This run uses the ASAP7 PDK with modified .lib files. The gates' delay, capacitance and power values were changed, so the results differ from those of the original ASAP7. The other PDK files (.lef, .gds, wire RC) are unchanged.

===== config.mk =====
export PLATFORM = asap7
export DESIGN_NAME = fft8_sched
export DESIGN_NICKNAME = d
export VERILOG_FILES = /design/src/rtl/fft8_pkg.sv /design/src/rtl/fft8_addr_gen.sv /design/src/rtl/fft8_sched.sv
export SDC_FILE = /design/constraint.sdc
export NUM_CORES = 1
export LEC_CHECK = 0
export BUFFER_PORTS_ARGS = -buffer_cell BUFx2_ASAP7_75t_R
export CELL_PAD_IN_SITES_DETAIL_PLACEMENT = 0
export CELL_PAD_IN_SITES_GLOBAL_PLACEMENT = 2
export CORE_UTILIZATION = 30
export CORNER = WC
export CTS_CLUSTER_SIZE = 16
export DETAILED_ROUTE_END_ITERATION = 10
export PLACE_DENSITY_LB_ADDON = 0.1
export SLEW_MARGIN = 30
export SYNTH_ARGS = -nofsm -noshare
export SYNTH_HDL_FRONTEND = slang
export SYNTH_SLANG_ARGS = --single-unit
export WC_NLDM_LIB_FILES = /design/modified/asap7sc7p5t_AO_RVT_SS_nldm_211120.lib /design/modified/asap7sc7p5t_INVBUF_RVT_SS_nldm_220122.lib /design/modified/asap7sc7p5t_OA_RVT_SS_nldm_211120.lib /design/modified/asap7sc7p5t_SIMPLE_RVT_SS_nldm_211120.lib /design/modified/asap7sc7p5t_SEQ_RVT_SS_nldm_220123.lib

===== constraint.sdc =====
# times in ps, capacitances in fF
create_clock -name clk -period 390 [get_ports clk]
set_clock_uncertainty 20 [all_clocks]
set_input_delay 78 -clock clk [delete_from_list [all_inputs] [get_ports clk]]
set_output_delay 78 -clock clk [all_outputs]
set_load 1 [all_outputs]

===== src/rtl/fft8_pkg.sv =====
// Shared definitions for the 8-point radix-2 DIT FFT sequencer and its address generator.
package fft8_pkg;

    localparam int N              = 8;
    localparam int LOG2N          = 3;
    localparam int BFLY_PER_STAGE = 4;

    typedef enum logic [1:0] {
        IDLE,
        ISSUE,
        DRAIN,
        DONE
    } state_t;

    typedef struct packed {
        logic [LOG2N-1:0] addr_a;
        logic [LOG2N-1:0] addr_b;
        logic [1:0]       tw_idx;
        logic             tw_conj;
    } bf_cmd_t;

endpackage


===== src/rtl/fft8_addr_gen.sv =====
// Combinational map from (stage, butterfly index k) to in-place addresses and twiddle index.
module fft8_addr_gen
    import fft8_pkg::*;
(
    input  logic [1:0]       stage,
    input  logic [1:0]       k,
    output logic [LOG2N-1:0] addr_a,
    output logic [LOG2N-1:0] addr_b,
    output logic [1:0]       tw_idx
);

    // span = 1<<s, j = k & (span-1), grp = k>>s; each case is that formula unrolled.
    always_comb begin
        addr_a = '0;
        addr_b = '0;
        tw_idx = '0;
        case (stage)
            2'd0: begin
                addr_a = {k, 1'b0};
                addr_b = addr_a + 3'd1;
                tw_idx = 2'd0;
            end
            2'd1: begin
                addr_a = {k[1], 1'b0, k[0]};
                addr_b = addr_a + 3'd2;
                tw_idx = {k[0], 1'b0};
            end
            2'd2: begin
                addr_a = {1'b0, k};
                addr_b = addr_a + 3'd4;
                tw_idx = k;
            end
            default: begin
                addr_a = '0;
                addr_b = '0;
                tw_idx = '0;
            end
        endcase
    end

endmodule


===== src/rtl/fft8_sched.sv =====
// Butterfly command sequencer for the 8-point FFT: 3 stages x 4 butterflies with writeback tracking.
// Optional inverse-transform twiddle conjugation is enabled by defining FFT8_SCHED_IFFT_EN.
module fft8_sched
    import fft8_pkg::*;
#(
    parameter int MAX_OUTSTANDING = 4
) (
    input  logic       clk,
    input  logic       rst,
    input  logic       start,
    input  logic       inverse,
    output logic       busy,
    output logic       done,
    output logic       bf_valid,
    input  logic       bf_ready,
    output logic [2:0] bf_addr_a,
    output logic [2:0] bf_addr_b,
    output logic [1:0] tw_idx,
    output logic       tw_conj,
    output logic [1:0] stage,
    input  logic       wb_valid
);

    state_t     state, state_nx;
    logic [1:0] stage_q;
    logic [1:0] k_q;
    logic [2:0] outst_q;
    logic [2:0] wbcnt_q;
    logic       hs;
    logic       wb_ok;
    logic       drain_met;
    bf_cmd_t    cmd;

    // Writebacks with nothing outstanding are dropped so the counters saturate at zero.
    assign hs        = bf_valid && bf_ready;
    assign wb_ok     = wb_valid && (state != IDLE) && (outst_q != 3'd0);
    assign drain_met = ({1'b0, wbcnt_q} + {3'b000, wb_ok}) >= 4'(BFLY_PER_STAGE);

    always_ff @(posedge clk) begin
        if (rst) state <= IDLE;
        else     state <= state_nx;
    end

    always_comb begin
        state_nx = state;
        case (state)
            IDLE:    if (start) state_nx = ISSUE;
            ISSUE:   if (hs && k_q == 2'd3) state_nx = DRAIN;
            DRAIN:   if (drain_met) state_nx = (stage_q == 2'd2) ? DONE : ISSUE;
            DONE:    state_nx = IDLE;
            default: state_nx = IDLE;
        endcase
    end

    always_ff @(posedge clk) begin
        if (rst) begin
            stage_q <= 2'd0;
            k_q     <= 2'd0;
            outst_q <= 3'd0;
            wbcnt_q <= 3'd0;
        end else begin
            outst_q <= outst_q + {2'b00, hs} - {2'b00, wb_ok};
            case (state)
                IDLE: if (start) begin
                    stage_q <= 2'd0;
                    k_q     <= 2'd0;
                    wbcnt_q <= 3'd0;
                end
                ISSUE: begin
                    if (hs)    k_q     <= k_q + 2'd1;
                    if (wb_ok) wbcnt_q <= wbcnt_q + 3'd1;
                end
                // The last writeback of a stage may advance the stage in the same cycle it arrives.
                DRAIN: begin
                    if (drain_met) begin
                        wbcnt_q <= 3'd0;
                        if (stage_q != 2'd2) stage_q <= stage_q + 2'd1;
                    end else if (wb_ok) begin
                        wbcnt_q <= wbcnt_q + 3'd1;
                    end
                end
                DONE: begin
                    stage_q <= 2'd0;
                    wbcnt_q <= 3'd0;
                end
                default: ;
            endcase
        end
    end

    fft8_addr_gen u_addr_gen (
        .stage  (stage_q),
        .k      (k_q),
        .addr_a (cmd.addr_a),
        .addr_b (cmd.addr_b),
        .tw_idx (cmd.tw_idx)
    );

`ifdef FFT8_SCHED_IFFT_EN
    logic inv_q;

    always_ff @(posedge clk) begin
        if (rst)                        inv_q <= 1'b0;
        else if (state == IDLE && start) inv_q <= inverse;
    end

    assign cmd.tw_conj = inv_q && busy;
`else
    logic unused_inverse;

    assign unused_inverse = inverse;
    assign cmd.tw_conj    = 1'b0;
`endif

    assign busy      = (state != IDLE);
    assign done      = (state == DONE);
    assign bf_valid  = (state == ISSUE) && (outst_q < 3'(MAX_OUTSTANDING));
    assign bf_addr_a = bf_valid ? cmd.addr_a : 3'd0;
    assign bf_addr_b = bf_valid ? cmd.addr_b : 3'd0;
    assign tw_idx    = bf_valid ? cmd.tw_idx : 2'd0;
    assign tw_conj   = cmd.tw_conj;
    assign stage     = stage_q;

`ifndef SYNTHESIS
    always_ff @(posedge clk) begin
        if (!rst && state != IDLE && wb_valid)
            assert (outst_q != 3'd0)
            else $error("fft8_sched: wb_valid with no butterfly outstanding");
    end
`endif

endmodule


===== asap7_excerpts/config.mk =====
# Excerpt of asap7/config.mk
# The design's config.mk overrides what is set with ?=.
export DONT_USE_CELLS          = *x1p*_ASAP7* *xp*_ASAP7*
export DONT_USE_CELLS          += SDF* ICG*
export IO_PLACER_H             ?= M4
export IO_PLACER_V             ?= M5
export PLACE_DENSITY ?= 0.60
export MIN_ROUTING_LAYER       ?= M2
export MIN_CLK_ROUTING_LAYER   ?= M4
export MAX_ROUTING_LAYER       ?= M7

===== asap7_excerpts/tech.lef =====
# Excerpt of asap7/lef/asap7_tech_1x_201209.lef
LAYER M1
  TYPE ROUTING ;
  DIRECTION VERTICAL ;
  PITCH 0.036 ;
  WIDTH 0.018 ;
END M1
LAYER M2
  TYPE ROUTING ;
  DIRECTION HORIZONTAL ;
  WIDTH 0.018 ;
  PITCH 0.045 0.036 ;
END M2
LAYER M3
  TYPE ROUTING ;
  DIRECTION VERTICAL ;
  PITCH 0.036 ;
  WIDTH 0.018 ;
END M3
LAYER M4
  TYPE ROUTING ;
  DIRECTION HORIZONTAL ;
  PITCH 0.048 ;
  WIDTH 0.024 ;
END M4
LAYER M5
  TYPE ROUTING ;
  DIRECTION VERTICAL ;
  PITCH 0.048 ;
  WIDTH 0.024 ;
END M5
LAYER M6
  TYPE ROUTING ;
  DIRECTION HORIZONTAL ;
  PITCH 0.064 ;
  WIDTH 0.032 ;
END M6
LAYER M7
  TYPE ROUTING ;
  DIRECTION VERTICAL ;
  PITCH 0.064 ;
  WIDTH 0.032 ;
  TYPE ROUTING ;
  DIRECTION VERTICAL ;
END M7
# Excerpt of asap7/lef/asap7sc7p5t_28_R_1x_220121a.lef
SITE asap7sc7p5t
  CLASS CORE ;
  SIZE 0.054 BY 0.270 ;
END asap7sc7p5t

===== asap7_excerpts/setRC.tcl =====
# Excerpt of asap7/setRC.tcl
# kohm/um and fF/um, for estimates until the routed wires are extracted.
set_layer_rc -layer M2 -resistance 4.62311E-02 -capacitance 1.84542E-01
set_layer_rc -layer M3 -resistance 3.63251E-02 -capacitance 1.53955E-01
set_layer_rc -layer M4 -resistance 2.03083E-02 -capacitance 1.89434E-01
set_layer_rc -layer M5 -resistance 1.93005E-02 -capacitance 1.71593E-01
set_layer_rc -layer M6 -resistance 1.18619E-02 -capacitance 1.76146E-01
set_layer_rc -layer M7 -resistance 1.25311E-02 -capacitance 1.47030E-01
set_wire_rc -signal -resistance 3.23151E-02 -capacitance 1.73323E-01
set_wire_rc -clock -resistance 5.13971E-02 -capacitance 1.44549E-01

===== asap7_excerpts/modified/cells.lib =====
/* Modified .lib (not the original ASAP7 values) */
/* An excerpt, not the whole library; the values are the modified ones that the flow read. It holds,
   for a selection of cell families, the type with the most instances after synthesis of the first
   run. It also covers part of the worst setup path after synthesis of the first run. Delay tables
   are given for some arcs of that path, cut to the rows and columns near its slews and loads. Of an
   arc's conditions, only those that set its delay on the path are kept. Further tables are
   examples, with their first few index points only. All files have the units and conditions of the
   first. Everything else is left out. */
/* /design/modified/asap7sc7p5t_AO_RVT_SS_nldm_211120.lib (modified) */
library (asap7sc7p5t_AO_RVT_SS_nldm_211120) {
  delay_model : table_lookup;
  capacitive_load_unit (1,ff);
  leakage_power_unit : "1pW";
  time_unit : "1ps";
  voltage_unit : "1V";
  nom_voltage : 0.63;
  lu_table_template (delay_template_7x7_x1) {
    variable_1 : input_net_transition;
    variable_2 : total_output_net_capacitance;
  }
  cell (AO21x1_ASAP7_75t_R) {
    area : 0.08748;
    leakage_power () {
      value : 1850.86;
    }
    pin (Y) {
      direction : output;
      function : "(A1 * A2) + (B)";
    }
    pin (A1) {
      direction : input;
      capacitance : 0.43733;
      rise_capacitance : 0.43733;
      fall_capacitance : 0.431001;
    }
    pin (A2) {
      direction : input;
      capacitance : 0.449014;
      rise_capacitance : 0.448812;
      fall_capacitance : 0.449014;
    }
    pin (B) {
      direction : input;
      capacitance : 0.44977;
      rise_capacitance : 0.44654;
      fall_capacitance : 0.44977;
    }
  }
  cell (AO32x1_ASAP7_75t_R) {
    area : 0.11664;
    pin (Y) {
      direction : output;
      function : "(A1 * A2 * A3) + (B1 * B2)";
      timing () {
        related_pin : "B1";
        timing_sense : positive_unate;
        timing_type : combinational;
        when : "(A1 * A2 * !A3 * B2)";
        cell_fall (delay_template_7x7_x1) {
          index_1 ("10, 20, 40");
          index_2 ("0.72, 1.44, 2.88, 5.76");
          values ( \
            "52.3127, 58.6312, 69.0558, 87.2936", \
            "55.521, 61.853, 72.2944, 90.507", \
            "62.9456, 69.2555, 79.7018, 97.9261" \
          );
        }
      }
    }
    pin (A1) {
      direction : input;
      capacitance : 0.396931;
      rise_capacitance : 0.39449;
      fall_capacitance : 0.396931;
    }
    pin (A2) {
      direction : input;
      capacitance : 0.325426;
      rise_capacitance : 0.325426;
      fall_capacitance : 0.323146;
    }
    pin (A3) {
      direction : input;
      capacitance : 0.366481;
      rise_capacitance : 0.366481;
      fall_capacitance : 0.363234;
    }
    pin (B1) {
      direction : input;
      capacitance : 0.353083;
      rise_capacitance : 0.353083;
      fall_capacitance : 0.352883;
    }
    pin (B2) {
      direction : input;
      capacitance : 0.31713;
      rise_capacitance : 0.31713;
      fall_capacitance : 0.313568;
    }
  }
  cell (AOI21x1_ASAP7_75t_R) {
    area : 0.11664;
    pin (Y) {
      direction : output;
      function : "(!A1 * !B) + (!A2 * !B)";
      timing () {
        related_pin : "A2";
        timing_sense : negative_unate;
        timing_type : combinational;
        cell_rise (delay_template_7x7_x1) {
          index_1 ("10, 20, 40");
          index_2 ("0.36, 0.72");
          values ( \
            "16.689, 19.505", \
            "19.7088, 22.5865", \
            "23.9536, 27.4105" \
          );
        }
      }
    }
    pin (A1) {
      direction : input;
      capacitance : 0.875032;
      rise_capacitance : 0.867688;
      fall_capacitance : 0.875032;
    }
    pin (A2) {
      direction : input;
      capacitance : 0.752549;
      rise_capacitance : 0.752549;
      fall_capacitance : 0.750638;
    }
    pin (B) {
      direction : input;
      capacitance : 0.906397;
      rise_capacitance : 0.906397;
      fall_capacitance : 0.904604;
    }
  }
}
/* /design/modified/asap7sc7p5t_INVBUF_RVT_SS_nldm_220122.lib (modified) */
library (asap7sc7p5t_INVBUF_RVT_SS_nldm_211120) {
  lu_table_template (delay_template_7x7_x1) {
    variable_1 : input_net_transition;
    variable_2 : total_output_net_capacitance;
  }
  power_lut_template (power_template_7x7_x1) {
    variable_1 : input_transition_time;
    variable_2 : total_output_net_capacitance;
  }
  cell (BUFx2_ASAP7_75t_R) {
    area : 0.0729;
    leakage_power () {
      value : 1980.2;
    }
    pin (Y) {
      direction : output;
      function : "A";
      timing () {
        related_pin : "A";
        timing_sense : positive_unate;
        timing_type : combinational;
        cell_rise (delay_template_7x7_x1) {
          index_1 ("5, 10, 20");
          index_2 ("1.44, 2.88, 5.76");
          values ( \
            "19.2816, 23.4668, 31.0987", \
            "20.7803, 24.9842, 32.5376", \
            "23.6186, 27.7846, 35.4235" \
          );
        }
      }
    }
    pin (A) {
      direction : input;
      capacitance : 0.49637;
      rise_capacitance : 0.49637;
      fall_capacitance : 0.496248;
    }
  }
  cell (INVx1_ASAP7_75t_R) {
    area : 0.04374;
    leakage_power () {
      value : 891.019;
    }
    pin (Y) {
      direction : output;
      function : "!A";
      timing () {
        related_pin : "A";
        timing_sense : negative_unate;
        timing_type : combinational;
        cell_rise (delay_template_7x7_x1) {
          index_1 ("5, 10");
          index_2 ("0.72, 1.44, 2.88");
          values ( \
            "11.1284, 16.3781, 26.7441", \
            "13.1102, 18.3961, 28.774" \
          );
        }
      }
      internal_power () {
        related_pin : "A";
        rise_power (power_template_7x7_x1) {
          index_1 ("5, 10, 20");
          index_2 ("0.72, 1.44, 2.88");
          values ( \
            "0.157241, 0.159668, 0.161394", \
            "0.152746, 0.156206, 0.15824", \
            "0.147595, 0.149987, 0.152536" \
          );
        }
      }
    }
    pin (A) {
      direction : input;
      capacitance : 0.515102;
      rise_capacitance : 0.515102;
      fall_capacitance : 0.51452;
    }
  }
}
/* /design/modified/asap7sc7p5t_OA_RVT_SS_nldm_211120.lib (modified) */
library (asap7sc7p5t_OA_RVT_SS_nldm_211120) {
  lu_table_template (delay_template_7x7_x1) {
    variable_1 : input_net_transition;
    variable_2 : total_output_net_capacitance;
  }
  cell (OA21x2_ASAP7_75t_R) {
    area : 0.10206;
    leakage_power () {
      value : 2420.81;
    }
    pin (Y) {
      direction : output;
      function : "(A1 * B) + (A2 * B)";
      timing () {
        related_pin : "A1";
        timing_sense : positive_unate;
        timing_type : combinational;
        cell_rise (delay_template_7x7_x1) {
          index_1 ("5, 10, 20");
          index_2 ("1.44, 2.88, 5.76");
          values ( \
            "30.1973, 35.9995, 46.1266", \
            "31.7284, 37.5386, 47.669", \
            "35.1807, 40.9632, 51.1013" \
          );
        }
      }
    }
    pin (A1) {
      direction : input;
      capacitance : 0.395014;
      rise_capacitance : 0.391415;
      fall_capacitance : 0.395014;
    }
    pin (A2) {
      direction : input;
      capacitance : 0.418051;
      rise_capacitance : 0.418051;
      fall_capacitance : 0.417452;
    }
    pin (B) {
      direction : input;
      capacitance : 0.409338;
      rise_capacitance : 0.409338;
      fall_capacitance : 0.404671;
    }
  }
}
/* /design/modified/asap7sc7p5t_SIMPLE_RVT_SS_nldm_211120.lib (modified) */
library (asap7sc7p5t_SIMPLE_RVT_SS_nldm_211120) {
  lu_table_template (delay_template_7x7_x1) {
    variable_1 : input_net_transition;
    variable_2 : total_output_net_capacitance;
  }
  power_lut_template (power_template_7x7_x1) {
    variable_1 : input_transition_time;
    variable_2 : total_output_net_capacitance;
  }
  cell (AND2x4_ASAP7_75t_R) {
    area : 0.1458;
    pin (Y) {
      direction : output;
      function : "(A * B)";
      timing () {
        related_pin : "A";
        timing_sense : positive_unate;
        timing_type : combinational;
        cell_fall (delay_template_7x7_x1) {
          index_1 ("20, 40, 80, 160");
          index_2 ("2.88, 5.76");
          values ( \
            "30.773, 35.0169", \
            "37.4611, 41.6684", \
            "48.1697, 52.6092", \
            "62.5256, 67.4214" \
          );
        }
      }
    }
    pin (A) {
      direction : input;
      capacitance : 0.886116;
      rise_capacitance : 0.886116;
      fall_capacitance : 0.867937;
    }
    pin (B) {
      direction : input;
      capacitance : 0.850832;
      rise_capacitance : 0.850331;
      fall_capacitance : 0.850832;
    }
  }
  cell (AND3x1_ASAP7_75t_R) {
    area : 0.08748;
    leakage_power () {
      value : 1115.77;
    }
    pin (Y) {
      direction : output;
      function : "(A * B * C)";
      internal_power () {
        related_pin : "C";
        rise_power (power_template_7x7_x1) {
          index_1 ("5, 10, 20");
          index_2 ("0.72, 1.44, 2.88");
          values ( \
            "0.0945021, 0.0980138, 0.101625", \
            "0.0922468, 0.0956805, 0.0992877", \
            "0.0891052, 0.0923215, 0.0958513" \
          );
        }
      }
    }
    pin (A) {
      direction : input;
      capacitance : 0.510261;
      rise_capacitance : 0.508753;
      fall_capacitance : 0.510261;
    }
    pin (B) {
      direction : input;
      capacitance : 0.475354;
      rise_capacitance : 0.475354;
      fall_capacitance : 0.466845;
    }
    pin (C) {
      direction : input;
      capacitance : 0.474619;
      rise_capacitance : 0.474619;
      fall_capacitance : 0.464466;
    }
  }
  cell (MAJx2_ASAP7_75t_R) {
    area : 0.13122;
    leakage_power () {
      value : 2340.87;
    }
    pin (Y) {
      direction : output;
      function : "(A * B) + (A * C) + (B * C)";
      timing () {
        related_pin : "A";
        timing_sense : positive_unate;
        timing_type : combinational;
        cell_rise (delay_template_7x7_x1) {
          index_1 ("5, 10, 20");
          index_2 ("1.44, 2.88, 5.76");
          values ( \
            "24.0996, 28.5756, 36.3268", \
            "25.2589, 29.7225, 37.483", \
            "27.6887, 32.1425, 39.8883" \
          );
        }
      }
    }
    pin (A) {
      direction : input;
      capacitance : 0.41691;
      rise_capacitance : 0.416695;
      fall_capacitance : 0.41691;
    }
    pin (B) {
      direction : input;
      capacitance : 0.784672;
      rise_capacitance : 0.778373;
      fall_capacitance : 0.784672;
    }
    pin (C) {
      direction : input;
      capacitance : 0.661966;
      rise_capacitance : 0.661966;
      fall_capacitance : 0.660686;
    }
  }
  cell (NAND2x1_ASAP7_75t_R) {
    area : 0.08748;
    leakage_power () {
      value : 1264.68;
    }
    pin (Y) {
      direction : output;
      function : "(!A) + (!B)";
      timing () {
        related_pin : "A";
        timing_sense : negative_unate;
        timing_type : combinational;
        cell_rise (delay_template_7x7_x1) {
          index_1 ("5, 10");
          index_2 ("0.72, 1.44");
          values ( \
            "11.926, 15.7076", \
            "13.236, 17.05" \
          );
        }
      }
    }
    pin (A) {
      direction : input;
      capacitance : 0.786164;
      rise_capacitance : 0.786164;
      fall_capacitance : 0.758557;
    }
    pin (B) {
      direction : input;
      capacitance : 0.785777;
      rise_capacitance : 0.785699;
      fall_capacitance : 0.785777;
    }
  }
  cell (NOR2x1_ASAP7_75t_R) {
    area : 0.08748;
    leakage_power () {
      value : 1771.81;
    }
    pin (Y) {
      direction : output;
      function : "(!A * !B)";
      timing () {
        related_pin : "A";
        timing_sense : negative_unate;
        timing_type : combinational;
        cell_rise (delay_template_7x7_x1) {
          index_1 ("5, 10, 20");
          index_2 ("0.72, 1.44");
          values ( \
            "10.4585, 13.9461", \
            "11.6826, 15.196", \
            "13.8017, 17.3413" \
          );
        }
      }
    }
    pin (A) {
      direction : input;
      capacitance : 0.639339;
      rise_capacitance : 0.620903;
      fall_capacitance : 0.639339;
    }
    pin (B) {
      direction : input;
      capacitance : 0.649845;
      rise_capacitance : 0.649845;
      fall_capacitance : 0.648673;
    }
  }
  cell (OR4x2_ASAP7_75t_R) {
    area : 0.11664;
    leakage_power () {
      value : 1988.63;
    }
    pin (Y) {
      direction : output;
      function : "(A) + (B) + (C) + (D)";
    }
    pin (A) {
      direction : input;
      capacitance : 0.480592;
      rise_capacitance : 0.480592;
      fall_capacitance : 0.478099;
    }
    pin (B) {
      direction : input;
      capacitance : 0.441758;
      rise_capacitance : 0.436743;
      fall_capacitance : 0.441758;
    }
    pin (C) {
      direction : input;
      capacitance : 0.439695;
      rise_capacitance : 0.433781;
      fall_capacitance : 0.439695;
    }
    pin (D) {
      direction : input;
      capacitance : 0.455258;
      rise_capacitance : 0.447128;
      fall_capacitance : 0.455258;
    }
  }
  cell (OR5x1_ASAP7_75t_R) {
    area : 0.11664;
    pin (Y) {
      direction : output;
      function : "(A) + (B) + (C) + (D) + (E)";
      timing () {
        related_pin : "E";
        timing_sense : positive_unate;
        timing_type : combinational;
        cell_fall (delay_template_7x7_x1) {
          index_1 ("10, 20, 40, 80");
          index_2 ("0.72, 1.44");
          values ( \
            "71.084, 78.1069", \
            "72.9763, 79.9868", \
            "76.0287, 83.0356", \
            "81.153, 88.1333" \
          );
        }
      }
    }
    pin (A) {
      direction : input;
      capacitance : 0.42026;
      rise_capacitance : 0.42026;
      fall_capacitance : 0.418449;
    }
    pin (B) {
      direction : input;
      capacitance : 0.378223;
      rise_capacitance : 0.372798;
      fall_capacitance : 0.378223;
    }
    pin (C) {
      direction : input;
      capacitance : 0.376879;
      rise_capacitance : 0.369816;
      fall_capacitance : 0.376879;
    }
    pin (D) {
      direction : input;
      capacitance : 0.377992;
      rise_capacitance : 0.369673;
      fall_capacitance : 0.377992;
    }
    pin (E) {
      direction : input;
      capacitance : 0.410353;
      rise_capacitance : 0.401174;
      fall_capacitance : 0.410353;
    }
  }
  cell (OR5x2_ASAP7_75t_R) {
    area : 0.13122;
    pin (Y) {
      direction : output;
      function : "(A) + (B) + (C) + (D) + (E)";
      timing () {
        related_pin : "D";
        timing_sense : positive_unate;
        timing_type : combinational;
        cell_fall (delay_template_7x7_x1) {
          index_1 ("10, 20");
          index_2 ("1.44, 2.88, 5.76");
          values ( \
            "85.8153, 93.8653, 106.312", \
            "87.8007, 95.8463, 108.332" \
          );
        }
      }
    }
    pin (A) {
      direction : input;
      capacitance : 0.419669;
      rise_capacitance : 0.419669;
      fall_capacitance : 0.413564;
    }
    pin (B) {
      direction : input;
      capacitance : 0.375904;
      rise_capacitance : 0.372797;
      fall_capacitance : 0.375904;
    }
    pin (C) {
      direction : input;
      capacitance : 0.374466;
      rise_capacitance : 0.369606;
      fall_capacitance : 0.374466;
    }
    pin (D) {
      direction : input;
      capacitance : 0.376506;
      rise_capacitance : 0.369972;
      fall_capacitance : 0.376506;
    }
    pin (E) {
      direction : input;
      capacitance : 0.409353;
      rise_capacitance : 0.400756;
      fall_capacitance : 0.409353;
    }
  }
  cell (TIELOx1_ASAP7_75t_R) {
    area : 0.04374;
    leakage_power () {
      value : 2.12721;
    }
    pin (L) {
      direction : output;
      function : "0";
    }
  }
  cell (XNOR2x2_ASAP7_75t_R) {
    area : 0.16038;
    leakage_power () {
      value : 2427.17;
    }
    pin (Y) {
      direction : output;
      function : "(A * B) + (!A * !B)";
      timing () {
        related_pin : "A";
        timing_sense : positive_unate;
        timing_type : combinational;
        when : "B";
        cell_rise (delay_template_7x7_x1) {
          index_1 ("5, 10, 20");
          index_2 ("1.44, 2.88, 5.76");
          values ( \
            "36.7375, 43.5174, 55.232", \
            "38.2622, 45.0445, 56.7601", \
            "41.2671, 48.037, 59.7563" \
          );
        }
      }
    }
    pin (A) {
      direction : input;
      capacitance : 0.685665;
      rise_capacitance : 0.685047;
      fall_capacitance : 0.685665;
    }
    pin (B) {
      direction : input;
      capacitance : 0.652681;
      rise_capacitance : 0.652681;
      fall_capacitance : 0.587972;
    }
  }
}
/* /design/modified/asap7sc7p5t_SEQ_RVT_SS_nldm_220123.lib (modified) */
library (asap7sc7p5t_SEQ_RVT_SS_nldm_220123) {
  lu_table_template (delay_template_7x7) {
    variable_1 : input_net_transition;
    variable_2 : total_output_net_capacitance;
  }
  power_lut_template (passive_power_template_7x1) {
    variable_1 : input_transition_time;
  }
  cell (DFFHQNx1_ASAP7_75t_R) {
    area : 0.2916;
    leakage_power () {
      value : 2864.9;
    }
    pin (QN) {
      direction : output;
      function : "IQN";
      timing () {
        related_pin : "CLK";
        timing_sense : non_unate;
        timing_type : rising_edge;
        cell_fall (delay_template_7x7) {
          index_1 ("5, 10");
          index_2 ("2.88, 5.76, 11.52");
          values ( \
            "87.6195, 106.088, 136.351", \
            "89.3866, 107.86, 138.118" \
          );
        }
      }
    }
    pin (CLK) {
      direction : input;
      capacitance : 0.455571;
      rise_capacitance : 0.455498;
      fall_capacitance : 0.455571;
      internal_power () {
        when : "(!D * !QN)";
        fall_power (passive_power_template_7x1) {
          index_1 ("5, 10, 20");
          values ( \
            "0.541562, 0.539039, 0.534122" \
          );
        }
      }
    }
    pin (D) {
      direction : input;
      capacitance : 0.535221;
      rise_capacitance : 0.535221;
      fall_capacitance : 0.52903;
    }
    ff (IQN,IQNN) {
      clocked_on : "CLK";
      next_state : "!D";
    }
  }
}

Results with the modified .lib:
Yosys cells after proc, flatten, opt, wreduce, memory -nomap -nowiden
Index checks and enable logic that the tools add are counted.
{"block": "word_totals", "regBits": 12, "output_inout_bits": 14, "input_bits": 6}
{"block": "op_classes", "n_lt_le_gt_ge": 2, "n_eq_ne": 12, "n_reduce_logical": 14, "muxes": 21, "add_sub_neg": 9}
{"cell": "2-to-1 mux 2 bit", "count": 9}
{"cell": "one-hot mux 3 bit (3 select lines)", "count": 2}
{"cell": "2-to-1 mux 3 bit", "count": 5}
{"cell": "!= test 2 bit (second input constant)", "count": 6}
{"cell": "one-hot mux 3 bit (4 select lines)", "count": 1}
{"cell": "equality test 2 bit (second input constant)", "count": 4}
{"cell": "one-hot mux 2 bit (2 select lines)", "count": 2}
{"cell": "one-hot mux 2 bit (4 select lines)", "count": 1}
{"cell": "adder 3 x 1 -> 3 bit (second input constant)", "count": 2}
{"cell": "one-hot mux 2 bit (3 select lines)", "count": 1}
{"cell": "AND reduction 3 bit", "count": 2}
{"cell": "nonzero test 3 bit", "count": 2}
{"cell": "logical AND 1 bit", "count": 5}
{"cell": "adder 2 x 1 -> 2 bit (second input constant)", "count": 2}
{"cell": "adder 3 x 1 -> 4 bit", "count": 1}
{"cell": "equality test 2 x 1 -> 1 bit (second input constant)", "count": 2}
{"cell": "greater-or-equal comparator 4 x 3 -> 1 bit (second input constant)", "count": 1}
{"cell": "zero test 2 bit", "count": 2}
{"cell": "AND reduction 4 bit", "count": 1}
{"cell": "nonzero test 2 bit", "count": 2}
{"cell": "adder 2 x 3 -> 3 bit (second input constant)", "count": 1}
{"cell": "adder 3 x 1 -> 3 bit", "count": 1}
{"cell": "adder 3 x 2 -> 3 bit (second input constant)", "count": 1}
{"cell": "< comparator 3 bit (second input constant)", "count": 1}
{"cell": "subtractor 3 x 1 -> 3 bit", "count": 1}

Depth between registers and ports, before layout
Gate-level depths: netlist of the first run.
{"block": "depth", "depth_word": 7, "ltp_mapped": 8}

By module
Synthesis of the first run repeated with hierarchy kept, for this count alone.
{"block": "unflattened", "cells_unflattened": 115, "hier_area_um2": 13.297}
{"mod": "fft8_sched", "cells_per_inst": 95, "n_inst": 1, "area_each_um2": 11.358}
{"mod": "fft8_addr_gen", "cells_per_inst": 20, "n_inst": 1, "area_each_um2": 1.939}

Worst setup path after synthesis of the first run
Ideal clock, no wire load.
{"block": "synth_timing", "path_kind": "reg2reg", "start": "register state[1]", "end": "register stage_q[1], in the netlist stage[1]", "setup_time_ps": 29.0, "path_slack_ps": -46.5, "arrival_time_ps": 387.5, "path_stages_with_launch": 6, "path_cell_list": "DFFHQNx1 -> AND2x4 -> OR5x2 -> AO32x1 -> OR5x1 -> AOI21x1"}
{"block": "synth_via", "elab_chain_cells": 7, "word_cells_on_any_way": 14, "classes_between": "add/sub (1); order compare (1); eq/ne (5); mux (1); reduce/logical (6)"}
{"item": "from (decl)", "line": "fft8_sched.sv:24", "source": "state_t state, state_nx;"}
{"item": "from (signal assigned)", "line": "fft8_sched.sv:41", "source": "else state <= state_nx;"}
{"item": "nonzero test 2 bit", "line": "fft8_sched.sv:36", "source": "assign wb_ok = wb_valid && (state != IDLE) && (outst_q != 3'd0);"}
{"item": "logical AND 1 bit (2 in a row)", "line": "fft8_sched.sv:36"}
{"item": "adder 3 x 1 -> 4 bit", "line": "fft8_sched.sv:37", "source": "assign drain_met = ({1'b0, wbcnt_q} + {3'b000, wb_ok}) >= 4'(BFLY_PER_STAGE);"}
{"item": "greater-or-equal comparator 4 x 3 -> 1 bit", "line": "fft8_sched.sv:37"}
{"item": "!= test 2 bit (no source line)"}
{"item": "AND reduction 4 bit (no source line)"}
{"item": "to (signal assigned)", "line": "fft8_sched.sv:77", "source": "if (stage_q != 2'd2) stage_q <= stage_q + 2'd1;"}
{"item": "to (decl)", "line": "fft8_sched.sv:25", "source": "logic [1:0] stage_q;"}
Several ways; a longest one is shown, not always the timed one.
A chain may end at the register's enable or synchronous reset.

Final worst setup path of the first run
{"block": "layout_timing", "start": "register state[0]", "end": "register stage_q[1], in the netlist stage[1]"}
The elaborated chain is that of the path after synthesis.

Cells and area after synthesis of the first run, for the excerpt's cell types
{"lib_cell": "INVx1", "count": 15, "total_area_um2": 0.656}
{"lib_cell": "DFFHQNx1", "count": 12, "total_area_um2": 3.499}
{"lib_cell": "AND3x1", "count": 11, "total_area_um2": 0.962}
{"lib_cell": "AO21x1", "count": 7, "total_area_um2": 0.612}
{"lib_cell": "NOR2x1", "count": 6, "total_area_um2": 0.525}
{"lib_cell": "BUFx2", "count": 6, "total_area_um2": 0.437}
{"lib_cell": "NAND2x1", "count": 4, "total_area_um2": 0.350}
{"lib_cell": "OA21x2", "count": 3, "total_area_um2": 0.306}
{"lib_cell": "MAJx2", "count": 2, "total_area_um2": 0.262}
{"lib_cell": "AOI21x1", "count": 2, "total_area_um2": 0.233}
{"lib_cell": "OR4x2", "count": 2, "total_area_um2": 0.233}
{"lib_cell": "XNOR2x2", "count": 1, "total_area_um2": 0.160}
{"lib_cell": "AND2x4", "count": 1, "total_area_um2": 0.146}
{"lib_cell": "OR5x2", "count": 1, "total_area_um2": 0.131}
{"lib_cell": "AO32x1", "count": 1, "total_area_um2": 0.117}
{"lib_cell": "OR5x1", "count": 1, "total_area_um2": 0.117}
{"lib_cell": "TIELOx1", "count": 1, "total_area_um2": 0.044}
{"lib_cell": "other types (16)", "count": 31, "total_area_um2": 3.441}
{"lib_cell": "all cells", "count": 107, "total_area_um2": 12.233}

Worst setup path after synthesis of the first run, arc by arc
Ideal clock, no wire load.
{"block": "synth_path_start", "path_kind": "reg2reg", "launch_clk_at_ps": 0.0}
{"lib_cell": "DFFHQNx1", "arc": "CLK->QN", "edge_in_out": "rise->fall", "input_transition_ps": 0.0, "fanout": 5, "output_load_fF": 2.90, "arc_delay_ps": 86.0}
{"lib_cell": "AND2x4", "arc": "A->Y", "edge_in_out": "fall->fall", "input_transition_ps": 53.5, "fanout": 5, "output_load_fF": 2.59, "arc_delay_ps": 40.6}
{"lib_cell": "OR5x2", "arc": "D->Y", "edge_in_out": "fall->fall", "input_transition_ps": 14.1, "fanout": 5, "output_load_fF": 2.56, "arc_delay_ps": 92.9}
{"lib_cell": "AO32x1", "arc": "B1->Y", "edge_in_out": "fall->fall", "input_transition_ps": 39.0, "fanout": 3, "output_load_fF": 1.62, "arc_delay_ps": 70.2}
{"lib_cell": "OR5x1", "arc": "E->Y", "edge_in_out": "fall->fall", "input_transition_ps": 32.8, "fanout": 1, "output_load_fF": 0.75, "arc_delay_ps": 75.2}
{"lib_cell": "AOI21x1", "arc": "A2->Y", "edge_in_out": "fall->rise", "input_transition_ps": 26.4, "fanout": 1, "output_load_fF": 0.54, "arc_delay_ps": 22.6}
{"block": "synth_path_end", "arrival_time_ps": 387.5, "t_required_ps": 341.0, "path_slack_ps": -46.5}

Results with the modified .lib:
==> flow_summary.ini, run 1 <==
[run_status]
violations = setup timing
status = complete, but fails checks

[route]
routed-via-count = 1016
drc = 0
final_antenna_net_count = 0
routed_wl_um = 264
drt-vias-per-instance = 5.29
drt_iter0_drc = 15
firstDrtPassIters = 3
wl_per_cell_um = 1.38

[sta]
rsz0062_at_grt = true
max_freq_mhz = 2460
period_minus_slack_ps = 407
drv_slew = 0
finalHoldViolCount = 0
setup_viol = 5
final.setup.worst_slack_ps = -16.6
max_slew_margin_pct = 73.1
tightest_slew_ps = 86.2
fin_crit_sh_pct = 104

[setup_path]
r2r_slack_ps = -17
crit_path_start = state[0]$_SDFFE_PP0P_
regToRegEndpoint = stage[1]$_SDFFE_PP0P_
worstPathCellList = BUFx3 -> AND2x4 -> OR5x2 -> AO32x1 -> OR5x1 -> AOI21x1
crit_arrival_ps = 414
critPathMaxStageDelay_ps = 75
crit_cells = 6
crit_end = stage[1]$_SDFFE_PP0P_
critPathMaxFanout = 4
cp.required_ps = 397
crit_path_top_delay_cell = DFFHQNx1
cp-end-kind = flip-flop
path_buf_inv = 1
r2r-start = state[0]$_SDFFE_PP0P_
r2r_cells = 6
crit_family = simple AND/OR/NAND/NOR gates
start_kind = flip-flop
path_class = reg -> reg

[floorplanning]
die_area_um2 = 70.3
ios = 20
fp.dieH_um = 8.39
initial_utilization_pct = 31.2
core_area_um2 = 39.2
core.rowCount = 23
dieWidth_um = 8.39

[final_layout]
regArea_um2 = 3.50
drive_gt1_share_pct = 54.1
filler_cell_count = 241
final_nets = 154
diodes = 0
syn_to_final_growth_pct = 38.5
multi_input_area_um2 = 7.46
final_cells = 192
final_area_um2 = 16.9

[worst_hold_path]
min_path_type = in -> reg
holdCritStartpoint = rst

[yosys]
syn_area_um2 = 12.2
ys_seq_area_share_pct = 28.6
ys_ff_latch = 12
synth_flop_cell = DFFHQNx1
synth_fp_nets = 114
ys_async_sr_fraction_pct = 0
yosysWarnings = 1
syn_inst = 107
synth.distinct_cells = 33
avgSynthCellArea_um2 = 0.114

[power]
power_leakage_nw = 247
power.internal_mw = 0.0630
switchingPower_mw = 0.0199
ir_drop_mv = 1.02
switching_share_pct = 23.9
p_clk_share_pct = 26.3
p_per_area_nw_per_um2 = 4910
seqPwrFrac_pct = 45.4
pwr-share-comb_pct = 28.4

[placed_design]
dp_cells = 179
dpl.hpwl_um = 209
dp_slack_ps = -16.2
dpl_cell_area_um2 = 15.6
finalWeightedCongestion = 0.458
portBuffers = 17

[clock_network]
tritoncts = built
clk_path_buf_depth = 2
cts_sinks = 12
clock_tree.htree_level_count = 1
clkTransAtPathRegs_ps = 33
cts_buffers = 3
clkLatencyLatePin_ps = 49
clockRootBuffer = BUFx2

[global_routing]
grt_pass1_vias = 1016
overflow = 0
grt_max_degree = 13
grt_usage_pct = 5.14
grt_pass1_wl_um = 448

[run]
cap_violations = 0
## cells by family (layout without fill, tap and decap cells)
kind of cell	Yosys count	count (layout)	share of synthesized area (%)
AND/OR/NAND/NOR	46	46	36.4
buffers and inverters	24	63	11.3
AO/OA/AOI/OAI	19	19	16.9
flip-flops	12	12	28.6
adder cells (fa/ha/maj)	3	3	3.81
XOR/XNOR	2	2	2.62
other	1	1	0.358
## cell usage after synthesis (2+ instances only)
cell type / number / share of area, %
AND2x2: 10 / 7.2
AND3x1: 11 / 7.9
AND4x1: 2 / 1.7
AND4x2: 2 / 1.9
AO21x1: 7 / 5.0
AOI21x1: 2 / 1.9
BUFx2: 6 / 3.6
DFFHQNx1: 12 / 29
INVx1: 15 / 5.4
MAJx2: 2 / 2.1
NAND2x1: 4 / 2.9
NOR2x1: 6 / 4.3
OA211x2: 2 / 1.9
OA21x2: 3 / 2.5
OAI22x1: 2 / 2.4
OR2x2: 2 / 1.4
OR3x1: 2 / 1.4
OR4x2: 2 / 1.9
## power by group through the flow
| stage | sequential (mW) | clock [mW] | combinational, mW |
|---|---|---|---|
| 2_1_floorplan | 0.0393 | 0 | 0.0152 |
| 3_3_place_gp | 0.0390 | 0 | 0.0223 |
| 3_5_place_dp | 0.0390 | 0 | 0.0223 |
| 4_1_cts | 0.0377 | 0.0223 | 0.0234 |
| 5_1_grt | 0.0378 | 0.0236 | 0.0248 |
| 6_report | 0.0377 | 0.0219 | 0.0236 |
## repair_timing
item,in CTS,in global routing
cloned,1,0
setup endpoints to repair,8,10
hold buffers,0,0
hold endpoints to repair,0,0
setup buffers,6,2
gates resized for setup,4,3
pin swaps,2,3
## state kept, by name (all words and copies together) (netlist names)
signal / cells
wbcnt_q: 3
stage: 2
k_q: 2
outst_q: 3
state: 2
## metrics by stage
step                setup TNS [ps]  total power [mW]  hold WS (ps)  utilization (%)
global placement             -14.7            0.0613          83.1             39.9
detailed placement           -16.2            0.0613          83.2             39.9
CTS                          -52.2            0.0834          24.1             42.6
finish                       -35.8            0.0832          24.2             43.2
floorplan                    -31.0            0.0545          49.1                -
global route                  -118            0.0861          23.2             43.2
## cell type report
cell class | count | area share [%]
multi-input cells | 70 | 44.1
flip-flops and latches | 12 | 20.7
clock buffers | 4 | 1.98
well taps | 46 | 7.92
inverters | 16 | 4.39
tie cells | 1 | 0.258
repair buffers | 43 | 20.7
## worst min path at each step
stage | to | slack (ps) | cells after the start
final | outst_q[1]$_SDFF_PP0_ | 24 | 2
after CTS | outst_q[1]$_SDFF_PP0_ | 24 | 2
after detailed placement | outst_q[1]$_SDFF_PP0_ | 83 | 2
after global routing | outst_q[2]$_SDFF_PP0_ | 23 | 2
after global placement | outst_q[1]$_SDFF_PP0_ | 83 | 2
after floorplan | outst_q[1]$_SDFF_PP0_ | 49 | 1
## placed cells by master (no fill, tap or decap), drive strengths merged, types with 3 or more instances in the layout
master,count
AND4,4
NAND2,4
AO21,7
INV,16
AND2,11
BUF,47
OA21,3
AND3,11
DFFHQN,12
NOR2,6
## metal layers
| layer | GRT usage (%) | wire length, um | part of all wire, % |
|---|---|---|---|
| M4 | 1.56 | 15 | 5.7 |
| M5 | 2.08 | 11 | 4.2 |
| M6 | 0 | 0 | 0 |
| M3 | 10.6 | 128 | 48 |
| M7 | 0 | 0 | 0 |
| M2 | 10.8 | 109 | 41 |
Power figures use the tool's default switching activity.
==> run 2: changes to the inputs <==
Settings changed: CORE_UTILIZATION 30 to 31, SYNTH_HIERARCHICAL from default to 1, SYNTH_MINIMUM_KEEP_SIZE from default to 0.
Results with the modified .lib:
==> run 2 against run 1 <==
The run still ends with setup timing unresolved. Setup slack improved by 0.42 ps. Sequential power grew 18%. Combinational power rose to 2.6 times the previous value. Maximum frequency rose by 0.10%. Register-to-register slack gained 35 ps. Largest cell class unchanged. Highest routed layer unchanged.
==> flow_summary.ini, run 2 <==
[yosys]
synth_fp_nets = 122
synthTopCellsByCount = AND2x2 (19), INVx1 (14), DFFHQNx1 (12)
yosysWarnings = 33
syn_inst = 115
syn_area_um2 = 13.3
netlist_top_cells_area = DFFHQNx1 (26%), AND2x2 (13%), INVx1 (4.6%), BUFx6f (4.4%), OA211x2 (4.4%)
ys_async_sr_fraction_pct = 0
avgSynthCellArea_um2 = 0.116
ys_ff_latch = 12
synth.distinct_cells = 31
netlist.top_cell.by_area = DFFHQNx1
ys_seq_area_share_pct = 26.3
synth_flop_cell = DFFHQNx1
synth_top_cell_area_share_pct = 26.3
post-synth-top-count-cell = AND2x2

[global_routing]
grt_max_degree = 10
overflow = 0
grt_usage_pct = 4.83
grt_pass1_wl_um = 425
grt_pass1_vias = 997

[power]
ir_drop_mv = 1.88
pwr-share-comb_pct = 48.2
switchingPower_mw = 0.0359
p_total_mw = 0.127
switching_share_pct = 28.2
p_clk_share_pct = 17.0
power_leakage_nw = 260
seqPwrFrac_pct = 34.8
power.internal_mw = 0.0912
p_per_area_nw_per_um2 = 7400

[sta]
finalHoldViolCount = 0
final.setup.worst_slack_ps = -16.2
max_freq_mhz = 2460
rsz0062_at_grt = true
whs_ps = 25.7
tns_ps = -49.1
setup_viol = 5
tightest_slew_ps = 78.5
period_minus_slack_ps = 406
fin_crit_sh_pct = 104
max_slew_margin_pct = 75.5
drv_slew = 0

[setup_path]
critPathMaxStageDelay_ps = 84
cp-end-kind = output pin
path_buf_inv = 3
crit_path_top_delay_cell = DFFHQNx1
crit_arrival_ps = 308
critPathMaxFanout = 5
r2r_slack_ps = 19
cp.required_ps = 292
r2r_cells = 6
worstPathCellList = INVx2 -> INVx4 -> AND2x4 -> AO22x2 -> AND2x2 -> BUFx3
start_kind = flip-flop
regToRegEndpoint = stage[1]$_SDFFE_PP0P_
crit_family = flip-flops
path_class = reg -> out
r2r-start = state[0]$_SDFFE_PP0P_
crit_cells = 6

[placed_design]
finalWeightedCongestion = 0.477
portBuffers = 17
dpl.hpwl_um = 203

[floorplanning]
core_area_um2 = 40.2
ios = 20
dieWidth_um = 8.55
die_area_um2 = 73.1
core.rowCount = 23
fp.dieH_um = 8.55
initial_utilization_pct = 33.0

[route]
drt_iter0_drc = 12
firstDrtPassIters = 2
final_antenna_net_count = 0
dr_wl_m3_um = 128
drt-vias-per-instance = 5.32
routed_wl_um = 266
drt-m2-wl_um = 104
wl_m4_um = 24
routed-via-count = 1005
drc = 0
wl_per_cell_um = 1.41

[run_status]
status = complete, but fails checks
violations = setup timing

[worst_hold_path]
min_path_type = in -> reg
holdCritStartpoint = rst
hold_end = outst_q[1]$_SDFF_PP0_
min_path_cells = 2

[clock_network]
cts_buffers = 3
clkLatencyLatePin_ps = 48
cts_sinks = 12
clock_tree.htree_level_count = 1
hold_buffers = 0
clkTransAtPathRegs_ps = 31
tritoncts = built
clockRootBuffer = BUFx2
clk_path_buf_depth = 2

[final_layout]
reg.largest.list = outst_q: 3 flops, wbcnt_q: 3 flops
syn_to_final_growth_pct = 29.5
filler_cell_count = 224
final_cell_mix = BUFx3 (21), AND2x2 (19), BUFx2 (15)
diodes = 0
drive_gt1_share_pct = 59.4
layout_commonest_cell = BUFx3
final_nets = 151

[run]
cap_violations = 0
==> run 2: cell count changes after synthesis, sizes merged, moves of 2 or more <==
| cell | change |
|---|---|
| AOI21 | -2 |
| AND4 | -2 |
| BUF | +3 |
| AOI211 | +2 |
| AO21 | -2 |
| AND2 | +10 |
| OA211 | +3 |
| AND3 | -5 |
==> run 2: layout make-up <==
cell class | instances | area (um2) | share of cell area [%]
Clock buffer | 4 | 0.335 | 1.95
Sequential cell | 12 | 3.50 | 20.3
Tie cell | 1 | 0.0437 | 0.254
Tap cell | 46 | 1.34 | 7.79
Timing Repair Buffer | 35 | 3.12 | 18.1
Multi-Input combinational cell | 75 | 8.08 | 46.9
Inverter | 16 | 0.802 | 4.66
==> run 2: layer usage <==
metal / track usage (%) / part of all wire [%] / up-vias
M4: 2.60 / 9.0 / 10
M6: 0 / 0 / 0
M3: 9.57 / 48 / 37
M5: 1.49 / 3.0 / 0
M7: 0 / 0 / -
M2: 9.97 / 39 / 530
M1: - / - / 428
==> run 2: worst max path at each step <==
stage | startpoint | to | slack (ps)
2_1_floorplan | outst_q[1]$_SDFF_PP0_ | stage[0]$_SDFFE_PP0P_ | 0.03
3_3_place_gp | state[0]$_SDFFE_PP0P_ | outst_q[0]$_SDFF_PP0_ | 16
3_5_place_dp | state[0]$_SDFFE_PP0P_ | outst_q[0]$_SDFF_PP0_ | 16
4_1_cts | stage[1]$_SDFFE_PP0P_ | bf_addr_a[1] | -17
5_1_grt | stage[1]$_SDFFE_PP0P_ | bf_addr_a[1] | -27
6_report | stage[1]$_SDFFE_PP0P_ | tw_idx[1] | -16
==> run 2: logic make-up (layout without fill, tap and decap cells) <==
logic type               Yosys count  after routing  share of synthesized area [%]
AO/OA/AOI/OAI                     20             20                           17.5
adder cells (fa/ha/maj)            3              3                           3.51
buffers and inverters             27             55                           13.9
flip-flops                        12             12                           26.3
XOR/XNOR                           3              3                           3.62
other                              1              1                          0.329
AND/OR/NAND/NOR                   49             49                           34.8
==> run 2: metrics by stage <==
stage	util [%]	cells	cell area [um2]	setup WS, ps
floorplan	-	115	13.3	0.0301
CTS	41.9	187	16.9	-17.0
finish	42.8	189	17.2	-16.2
detailed placement	39.3	179	15.8	15.7
global placement	39.3	179	15.8	16.3
global route	42.8	189	17.2	-26.5
==> run 2: timing repair <==
| action | in CTS | in global routing |
|---|---|---|
| setup endpoints to repair | 9 | 8 |
| setup buffers | 4 | 2 |
| pin swaps | 4 | 2 |
| gates resized for setup | 13 | 2 |
==> run 2: power by group through the flow <==
stage	Clock, mW	Sequential [mW]	Combinational, mW
6_report	0.0217	0.0443	0.0614
3_5_place_dp	0	0.0460	0.0566
2_1_floorplan	0	0.0461	0.0471
3_3_place_gp	0	0.0460	0.0565
5_1_grt	0.0229	0.0445	0.0643
4_1_cts	0.0221	0.0443	0.0606
==> run 3: changes to the inputs <==
Settings changed: CELL_PAD_IN_SITES_DETAIL_PLACEMENT 0 to default, CELL_PAD_IN_SITES_GLOBAL_PLACEMENT 2 to default, CORE_UTILIZATION 31 to 48, PLACE_DENSITY from default to 0.75, PLACE_DENSITY_LB_ADDON 0.1 to default.
Results with the modified .lib:
==> run 3 against run 2 <==
The run still ends with setup timing unresolved. Die area decreased by 28%. Power decreased by 0.48%. Via count increased by 3.8%. Sequential cell count unchanged. First-iteration DRC count increased by 130%. Sequential power increased by 1%. Utilization increased by 20 points. Maximum frequency increased by 0.31%. Largest power group unchanged.
==> flow_summary.ini, run 3 (synthesis gave the netlist of run 2 again) <==
[final_layout]
fin_util_pct = 62.9
syn_to_final_growth_pct = 25.8
final_nets = 150
diodes = 0
final_cell_mix = BUFx3 (20), AND2x2 (19), BUFx2 (15)
multi_input_area_um2 = 8.02
regArea_um2 = 3.50
final_area_um2 = 16.7
reg.largest.list = outst_q: 3 flops, wbcnt_q: 3 flops
layout_commonest_cell = BUFx3
drive_gt1_share_pct = 58.5
filler_cell_count = 157

[run_status]
violations = setup timing
status = complete, but fails checks

[power]
power_leakage_nw = 248
ir_drop_mv = 4.25
p_total_mw = 0.127
p_per_area_nw_per_um2 = 7580
switching_share_pct = 27.7
power.internal_mw = 0.0914
seqPwrFrac_pct = 35.3
p_clk_share_pct = 16.7
switchingPower_mw = 0.0352
pwr-share-comb_pct = 48.0

[setup_path]
start_kind = flip-flop
cp-end-kind = output pin
r2r_slack_ps = 11
path_class = reg -> out
critPathMaxFanout = 5
crit_path_start = stage[1]$_SDFFE_PP0P_
crit_family = flip-flops
path_buf_inv = 3
r2r_cells = 7
crit_path_top_delay_cell = DFFHQNx1
crit_end = tw_idx[1]
critPathMaxStageDelay_ps = 83
crit_cells = 6
r2r-start = state[0]$_SDFFE_PP0P_
worstPathCellList = INVx2 -> INVx4 -> AND2x4 -> AO22x2 -> AND2x2 -> BUFx3
regToRegEndpoint = stage[0]$_SDFFE_PP0P_
crit_arrival_ps = 307
cp.required_ps = 292

[route]
drt_iter0_drc = 27
final_antenna_net_count = 0
topRoutingLayerUsed = M5
firstDrtPassIters = 3
drt-m2-wl_um = 83
drc = 0
routed-via-count = 1043
routed_wl_um = 235
wl_m4_um = 17
wl_per_cell_um = 1.31
drt-vias-per-instance = 5.79
dr_wl_m3_um = 123

[placed_design]
portBuffers = 17
finalWeightedCongestion = 0.469
dpl.hpwl_um = 183
dpl_cell_area_um2 = 15.4

[clock_network]
clockRootBuffer = BUFx2
hold_buffers = 0
clkTransAtPathRegs_ps = 30
tritoncts = built
cts_buffers = 3
clock_tree.htree_level_count = 1
cts_sinks = 12
clk_path_buf_depth = 2
clkLatencyLatePin_ps = 48

[floorplanning]
die_area_um2 = 52.8
initial_utilization_pct = 50.0
dieWidth_um = 7.26
core.rowCount = 19
fp.dieH_um = 7.26
core_area_um2 = 26.6
ios = 20

[sta]
fin_crit_sh_pct = 104
period_minus_slack_ps = 405
max_slew_margin_pct = 76.2
setup_viol = 4
tns_ps = -44.5
whs_ps = 23.3
finalHoldViolCount = 0
max_freq_mhz = 2470
rsz0062_at_grt = true
drv_slew = 0
tightest_slew_ps = 76.3
final.setup.worst_slack_ps = -14.9

[global_routing]
overflow = 0
grt_usage_pct = 5.93
grt_max_degree = 10
grt_pass1_wl_um = 399
grt_pass1_vias = 983

[worst_hold_path]
holdCritStartpoint = rst
min_path_type = in -> reg

[run]
cap_violations = 0
## run 3: cell count changes in the layout (fill, tap and decap cells not counted)
cell | before | now
BUFx12f | 1 | 0
NAND2x2 | 1 | 0
BUFx3 | 21 | 20
BUFx6f | 1 | 2
NAND2x1 | 2 | 3
## run 3: worst min-delay path by stage
stage,end,cells after the start,slack [ps]
after detailed placement,stage[1]$_SDFFE_PP0P_,2,76
final,k_q[1]$_SDFFE_PP0P_,2,23
after global placement,stage[1]$_SDFFE_PP0P_,2,76
after global routing,outst_q[1]$_SDFF_PP0_,2,23
after CTS,k_q[1]$_SDFFE_PP0P_,2,23
after floorplan,outst_q[1]$_SDFF_PP0_,1,49
## run 3: layer usage
layer,up-vias,global-route usage [%]
M1,426,-
M2,543,11.4
M3,56,12.9
M4,18,2.44
M5,0,1.99
M6,0,0
M7,-,0
## run 3: final cells by class
class,count,share of cell area [%]
timing repair buffer,34,17.4
multi-input combinational,75,48.0
sequential,12,20.9
tap,38,6.63
inverter,16,4.80
clock buffer,4,2.01
tie,1,0.262
## run 3: timing repair
action,CTS,global route
pin swaps,5,4
resized for setup,13,0
setup buffers,4,3
endpoints found under the setup margin,9,8
## run 3: metrics by stage
stage / instances / setup slack (ps)
4_1_cts: 177 / -15.3
5_1_grt: 180 / -26.3
3_3_place_gp: 169 / 12.0
3_5_place_dp: 169 / 8.76
6_report: 180 / -14.9
2_1_floorplan: 115 / 0.0301
## run 3: power by group through the flow
stage	clock [mW]	sequential [mW]	combinational, mW
2_1_floorplan	0	0.0461	0.0471
3_3_place_gp	0	0.0463	0.0535
3_5_place_dp	0	0.0466	0.0539
4_1_cts	0.0212	0.0448	0.0580
5_1_grt	0.0222	0.0450	0.0634
6_report	0.0211	0.0448	0.0609
